`src/rtl/bcd_chain_counter.sv`:
```
// Cascaded modulo-MOD digit counter (default two-digit BCD 00..99)
// with clear, validated parallel load, up/down and wrap/tc flags.
module bcd_chain_counter #(
    parameter int DIGITS = 2,
    parameter int MOD    = 10
) (
    input  logic                  clk,
    input  logic                  rstn,
    input  logic                  en,
    input  logic                  up,
    input  logic                  clr,
    input  logic                  load,
    input  logic [4*DIGITS-1:0]   load_val,
    output logic [4*DIGITS-1:0]   cnt,
    output logic                  tc,
    output logic                  wrap,
    output logic                  load_err
);

    localparam logic [3:0] MAXD = 4'(MOD - 1);

    logic [DIGITS-1:0]   is_max;
    logic [DIGITS-1:0]   is_zero;
    logic [DIGITS-1:0]   bad;
    logic [DIGITS:0]     cup;
    logic [DIGITS:0]     cdn;
    logic [4*DIGITS-1:0] step_val;
    logic [4*DIGITS-1:0] ld_val;
    logic [3:0]          d;
    logic [3:0]          v;

    // cup/cdn[i]: every digit below i sits at its roll-over value
    always_comb begin
        is_max   = '0;
        is_zero  = '0;
        bad      = '0;
        cup      = '0;
        cdn      = '0;
        step_val = '0;
        ld_val   = '0;
        d        = '0;
        v        = '0;
        cup[0]   = 1'b1;
        cdn[0]   = 1'b1;
        for (int i = 0; i < DIGITS; i++) begin
            d          = cnt[4*i +: 4];
            v          = load_val[4*i +: 4];
            is_max[i]  = (d == MAXD);
            is_zero[i] = (d == 4'd0);
            cup[i+1]   = cup[i] & is_max[i];
            cdn[i+1]   = cdn[i] & is_zero[i];
            if (up) begin
                if (cup[i])
                    step_val[4*i +: 4] = is_max[i] ? 4'd0 : d + 4'd1;
                else
                    step_val[4*i +: 4] = d;
            end else begin
                if (cdn[i])
                    step_val[4*i +: 4] = is_zero[i] ? MAXD : d - 4'd1;
                else
                    step_val[4*i +: 4] = d;
            end
            bad[i]           = (v > MAXD);
            ld_val[4*i +: 4] = bad[i] ? 4'd0 : v;
        end
    end

    assign tc = up ? cup[DIGITS] : cdn[DIGITS];

    always_ff @(posedge clk or negedge rstn) begin
        if (!rstn) begin
            cnt      <= '0;
            wrap     <= 1'b0;
            load_err <= 1'b0;
        end else if (clr) begin
            cnt      <= '0;
            wrap     <= 1'b0;
            load_err <= 1'b0;
        end else if (load) begin
            cnt      <= ld_val;
            wrap     <= 1'b0;
            load_err <= |bad;
        end else if (en) begin
            cnt      <= step_val;
            wrap     <= tc;
            load_err <= 1'b0;
        end else begin
            wrap     <= 1'b0;
            load_err <= 1'b0;
        end
    end

endmodule
```
`config.mk`:
```
export PLATFORM = ihp-sg13g2
export DESIGN_NAME = bcd_chain_counter
export DESIGN_NICKNAME = d
export VERILOG_FILES = /design/src/rtl/bcd_chain_counter.sv
export SDC_FILE = /design/constraint.sdc
export NUM_CORES = 1
export LEC_CHECK = 0
export ABC_AREA = 1
export BUFFER_PORTS_ARGS = -buffer_cell sg13g2_buf_2
export CAP_MARGIN = 20
export CORE_AREA = 18 18 81 84
export DETAILED_ROUTE_END_ITERATION = 10
export DIE_AREA = 0 0 99 102
export REMOVE_ABC_BUFFERS = 1
export SLEW_MARGIN = 20
export SYNTH_ARGS = -nofsm -noshare
export SYNTH_HDL_FRONTEND = slang
export SYNTH_SLANG_ARGS = --single-unit
```
`constraint.sdc`:
```
create_clock -name clk -period 1 [get_ports clk]
set_input_delay 0.05 -clock clk [delete_from_list [all_inputs] [get_ports clk]]
set_output_delay 0.05 -clock clk [all_outputs]
set_load 0.01 [all_outputs]
```
==> results of run 1 <==
## routing by layer
layer	vias up	track usage (%)	share of wire, %	routed length (um)
Metal1	550	-	-	-
Metal2	469	13.2	56	2030
Metal3	26	7.47	41	1500
Metal4	0	0	3.4	124
Metal5	-	0	0	0
## what timing repair did
action | CTS | global route
pin swaps | 3 | 7
setup endpoints to repair | 1 | 9
gates resized for setup | 2 | 18
setup buffers | 3 | 10
## through the flow
| stage | util, % | instance area [sq um] | std cells |
|---|---|---|---|
| final | 49.5 | 1990 | 187 |
| after global placement | 44.9 | 1800 | 171 |
| after global routing | 49.5 | 1990 | 187 |
| after floorplan | - | 1530 | 139 |
| after CTS | 46.2 | 1850 | 177 |
| after detailed placement | 44.9 | 1800 | 171 |
## worst max-delay path: stages (launching register included)
cell and delay [ns]:
dfrbpq_2 0.23, buf_1 0.09, buf_1 0.08, buf_1 0.07, buf_1 0.07, buf_1 0.08
buf_1 0.08, inv_1 0.04, o21ai_1 0.09, a22oi_1 0.08
## flip-flops by register name (all words and copies together) (netlist names)
signal	flops
load_err	1
cnt	8
wrap	1
## synthesized netlist by cell type, types with 3 or more instances
cell      instances
a21oi_1           9
dfrbpq_1         10
inv_1            21
nand2_1          32
nand2b_1          4
nand3_1          15
nor2_1           19
nor2_2            6
nor2b_1           3
nor3_1            5
o21ai_1           5
xnor2_1           3
## power by group
| part | internal, W | switching [W] |
|---|---|---|
| Clock | 0.0000598 | 0.0000839 |
| Sequential | 0.000596 | 0.0000335 |
| Combinational | 0.000148 | 0.000197 |
## worst paths after layout
path / from / endpoint / cells past startpoint / slack [ns]
worst max-delay path: cnt[0] / cnt[0] / 9 / -0.03
worst min-delay path: load_val[0] / cnt[0] / 3 / 0.07
worst max register to register: cnt[0] / cnt[0] / 9 / -0.03
worst min register to register: cnt[6] / cnt[6] / 2 / 0.36
max in group asynchronous: rstn / load_err / 2 / 0.65
min in group asynchronous: rstn / cnt[6] / 1 / 0.09
## cell families (layout without fill, tap and decap cells)
family | after synthesis | in the layout
simple gates | 87 | 87
buf+inv | 23 | 71
compound gates | 16 | 16
flops | 10 | 10
xor+xnor | 3 | 3
## cell type report
cell class,count,area share [%]
clock buffer,3,1.37
sequential,10,25.1
timing repair buffer,45,18.8
multi-input combinational,106,48.0
inverter,23,6.67
==> flow_summary_export.csv, run 1 <==
group,metric,value,unit
yosys,netlist_area,0.00153,sq mm
sta,holdWs,0.0701,ns
critical_path,crit_type,"flip-flop to flip-flop",
sta,finalHoldViolCount,0,
sta,fin_crit_sh,103,%
hold_path,hold_class,"input pin to flip-flop",
floorplanning,die_x,99,um
yosys,synth-xor-area-share,2.85,%
route,first_pass_iters,4,
yosys,syn_area_per_cell,11.0,sq um
sta,skew,0.00773,ns
critical_path,crit_path_max_fanout,5,
sta,setup_ws,-0.0270,ns
floorplanning,fp-row-count,17,
layout,final_cell_mix,"30 x nand2_1, 29 x buf_2, 19 x inv_1, 19 x buf_1, 15 x nand3_1",
layout,layout_commonest_cell,"nand2_1",
clocking,clk_latency,0.16,ns
sta,setup_violations,1,
yosys,synth.top_cell.area_share,32.1,%
critical_path,cp.required,1.04,ns
layout,antennaDiodeCount,0,
yosys,ys_seq_area_share,32.1,%
placement,gp_congestion,0.490,
power,p_leak,134,nW
route,vias,1045,
clocking,hold_buffers,0,
floorplanning,fp.coreArea,0.00401,sq mm
global_route,grt_overflow_total,0,
sta,worst_pin_slew,0.193,ns
clocking,cts_root_buf,"buf_2",
critical_path,end_kind,"flip-flop",
layout,fin_nets,203,
route,routed_via_density,5.59,
sta,slew_headroom,92.3,%
placement,port_buffers,24,
yosys,synth.mux.area_fraction,0,%
power,p_total,0.00112,W
clocking,cts_num_sinks,10,
floorplanning,die_area,0.0101,sq mm
global_route,grt_pass1_wl,5.61,mm
yosys,synth_cell_types,17,
run,cap_violations,0,
floorplanning,nWellTaps,0,
global_route,grt_max_degree,9,
critical_path,cp.arrival,1.07,ns
clocking,ctsLongestPathBuffers,2,
sta,setup-tns-final,-0.0270,ns
route,drc,0,
clocking,cts_tree,"done",
clocking,htree_levels,1,
yosys,ys.flop_type,"dfrbpq_1",
sta,fin_crit,1.03,ns
layout,syn_to_final_growth,30.2,%
power,powerDensity,563,mW/mm^2
sta,drv_fanout,0,
run_status,violations,"negative setup slack",
yosys,synth_area_leader_cell,"dfrbpq_1",
sta,maxSlewViolCount,0,
global_route,grt_pass1_vias,1000,
floorplanning,start_util,38.1,%
yosys,ys_seq_elements,10,
placement,pre_cts_ws,0.0355,ns
layout,drive_gt1_share,29.4,%
yosys,ys_warn_count,1,
sta,rsz0062_at_grt,"true",
yosys,yosys.area_share.simple,46.9,%
route,wl_per_cell,19.5,um
sta,fmax,0.974,GHz
power,ir_worst_vdd,0.00959,V
clocking,cts_buffers,3,
floorplanning,die_h,102,um
placement,hpwl,2.76,mm
yosys,synth_comb_area_leader,"simple AND/OR/NAND/NOR gates",
route,ant_nets,0,
route,first_iter_violations,57,
floorplanning,ios,25,
layout,seqCellArea,499,sq um
layout,fill_cells,258,
layout,multiInputGateArea,954,sq um
yosys,synth_area_leaders,"dfrbpq_1 32%, nand2_1 15%, nor2_1 9.0%",
yosys,synth_compound_area_share,9.75,%
critical_path,cp-start-kind,"flip-flop",
run_status,status,"finished, violations left",
global_route,grt_usage,5.02,%
yosys,synthCells,139,
clocking,clk_pin_slew,0.06,ns
route,wirelength,3.65,mm
global_route,antenna_found_initial,0,
No activity file was read; power rests on OpenSTA's default activity.
==> run 2: changes to the inputs <==
--- a/config.mk
+++ b/config.mk
@@ -11,7 +11,7 @@
 export CORE_AREA = 18 18 81 84
 export DETAILED_ROUTE_END_ITERATION = 10
 export DIE_AREA = 0 0 99 102
-export REMOVE_ABC_BUFFERS = 1
+export HOLD_SLACK_MARGIN = 0.12
 export SLEW_MARGIN = 20
 export SYNTH_ARGS = -nofsm -noshare
 export SYNTH_HDL_FRONTEND = slang
==> run 2 against run 1 <==
Compared with the run above:
- the flow still finishes with violations (negative setup slack)
- clock-buffer cell count unchanged
- sequential share of layout area down 0.99 points
- global-route usage up 0.063 points
- combinational power up 3%
- critical path type unchanged
- critical endpoint unchanged
==> flow_summary_export.csv, run 2 (same netlist as run 1, synthesis figures left out) <==
group,metric,value,unit
run_status,status,"finished, violations left",
run_status,violations,"negative setup slack",
clocking,clk_latency,0.16,ns
sta,skew,0.00799,ns
critical_path,cp_slowest_cell,"dfrbpq_2",
critical_path,worstRegToRegCells,9,
clocking,cts_buffers,3,
route,wl_per_cell,19.2,um
placement,port_buffers,24,
route,vias,1069,
route,drc,0,
yosys,syn_nets,153,
route,first_iter_violations,53,
global_route,grt_usage,5.08,%
layout,top_register,"cnt",
critical_path,cp.depth,9,
critical_path,cp.required,1.04,ns
layout,final_cell_mix,"30 x nand2_1, 29 x buf_2, 19 x inv_1, 19 x buf_1, 15 x nand3_1",
critical_path,crit_path_max_fanout,5,
clocking,clk_pin_slew,0.06,ns
clocking,cts_root_buf,"buf_2",
critical_path,crit_type,"flip-flop to flip-flop",
layout,final_cells,192,
layout,fin_nets,208,
route,wirelength,3.69,mm
layout,fill_cells,253,
critical_path,worstPathCellList,"buf_1, buf_1, buf_1, buf_1, buf_1, buf_1, inv_1, o21ai_1, a22oi_1",
sta,setup_ws,-0.0285,ns
global_route,grt_overflow_total,0,
critical_path,crit_buf_inv,7,
sta,fin_crit_sh,103,%
critical_path,end_kind,"flip-flop",
global_route,antenna_found_initial,0,
placement,place_inst,171,
floorplanning,die_h,102,um
critical_path,slowest_delay,0.23,ns
critical_path,cp.arrival,1.07,ns
floorplanning,die_area,0.0101,sq mm
clocking,htree_levels,1,
global_route,grt_pass1_wl,5.72,mm
sta,holdWs,0.139,ns
critical_path,cp-start-kind,"flip-flop",
clocking,cts_num_sinks,10,
sta,rsz0062_at_grt,"true",
layout,layout_commonest_cell,"nand2_1",
sta,fmax,0.972,GHz
sta,worst_pin_slew,0.191,ns
power,ir_worst_vdd,0.00960,V
floorplanning,die_x,99,um
route,first_pass_iters,4,
hold_path,holdPathStages,3,
power,p_leak,130,nW
layout,final_core_utilization,51.6,%
sta,fin_crit,1.03,ns
sta,setup_violations,1,
route,ant_nets,0,
sta,drv_fanout,0,
floorplanning,fp-row-count,17,
layout,drive_gt1_share,28.6,%
floorplanning,ios,25,
critical_path,crit_family,"buffers and inverters",
clocking,ctsLongestPathBuffers,2,
route,routed_via_density,5.57,
layout,antennaDiodeCount,0,
power,powerDensity,546,mW/mm^2
clocking,cts_tree,"done",
global_route,grt_pass1_vias,1018,
floorplanning,start_util,38.1,%
placement,hpwl,2.76,mm
run,cap_violations,0,
sta,slew_headroom,92.4,%
sta,maxSlewViolCount,0,
layout,largest_register_ffs,8,
layout,reg_top3,"cnt x8, load_err x1, wrap x1",
sta,finalHoldViolCount,0,
global_route,grt_max_degree,9,
floorplanning,nWellTaps,0,
hold_path,hold_class,"input pin to flip-flop",
placement,gp_congestion,0.490,
placement,pre_cts_ws,0.0355,ns
critical_path,crit_top_cell,"buf_1",
critical_path,ff2ff_setup_slack,-0.03,ns
layout,syn_to_final_growth,35.6,%
floorplanning,fp.coreArea,0.00401,sq mm
run 2: changes by cell type in the layout (fill, tap and decap cells not counted), sizes merged:
cell         before  now
dlygate4sd3       0    5
run 2: final timing paths:
path / startpoint / end
worst max-delay path: cnt[0] / cnt[0]
worst min-delay path: load_val[3] / cnt[3]
worst max register to register: cnt[0] / cnt[0]
worst min register to register: cnt[6] / cnt[6]
max in group asynchronous: rstn / load_err
min in group asynchronous: rstn / cnt[6]
run 2: cell type report:
type	count	area, sq um	area share [%]
Multi-Input combinational cell	106	954	46.1
Sequential cell	10	499	24.1
Timing Repair Buffer	50	455	22.0
Inverter	23	132	6.40
Clock buffer	3	27.2	1.32
run 2: stage by stage:
stage | power [W] | setup TNS [ns] | area (sq um)
after global routing | 0.00120 | -0.404 | 2070
after floorplan | 0.000810 | 0 | 1530
after CTS | 0.00109 | 0 | 1940
after global placement | 0.000926 | 0 | 1800
after detailed placement | 0.000930 | 0 | 1800
final | 0.00113 | -0.0285 | 2070
run 2: worst reg2reg max path: stages, from the launching register on:
cell and delay, ns:
dfrbpq_2 0.23, buf_1 0.09, buf_1 0.08, buf_1 0.07
buf_1 0.06, buf_1 0.08, buf_1 0.08, inv_1 0.04
o21ai_1 0.09, a22oi_1 0.08
run 2: report_power, final:
| part | internal, W | switching (W) |
|---|---|---|
| Clock | 0.0000598 | 0.0000846 |
| Combinational | 0.000158 | 0.000199 |
| Sequential | 0.000596 | 0.0000327 |
| Total | 0.000814 | 0.000316 |
run 2: metal layers:
layer	wire, um	up-vias	share of wire (%)	global-route usage [%]
Metal1	-	558	-	-
Metal2	1990	480	54	13.4
Metal3	1510	31	41	7.51
Metal4	186	0	5.0	0
Metal5	0	-	0	0
run 2: timing repair:
action                                 in CTS  in global routing
gates resized for setup                     2                 18
setup endpoints to repair                   1                  9
endpoints found under the hold margin       8                  0
hold buffers                                5                  0
setup buffers                               3                 10
pin swaps                                   3                  7
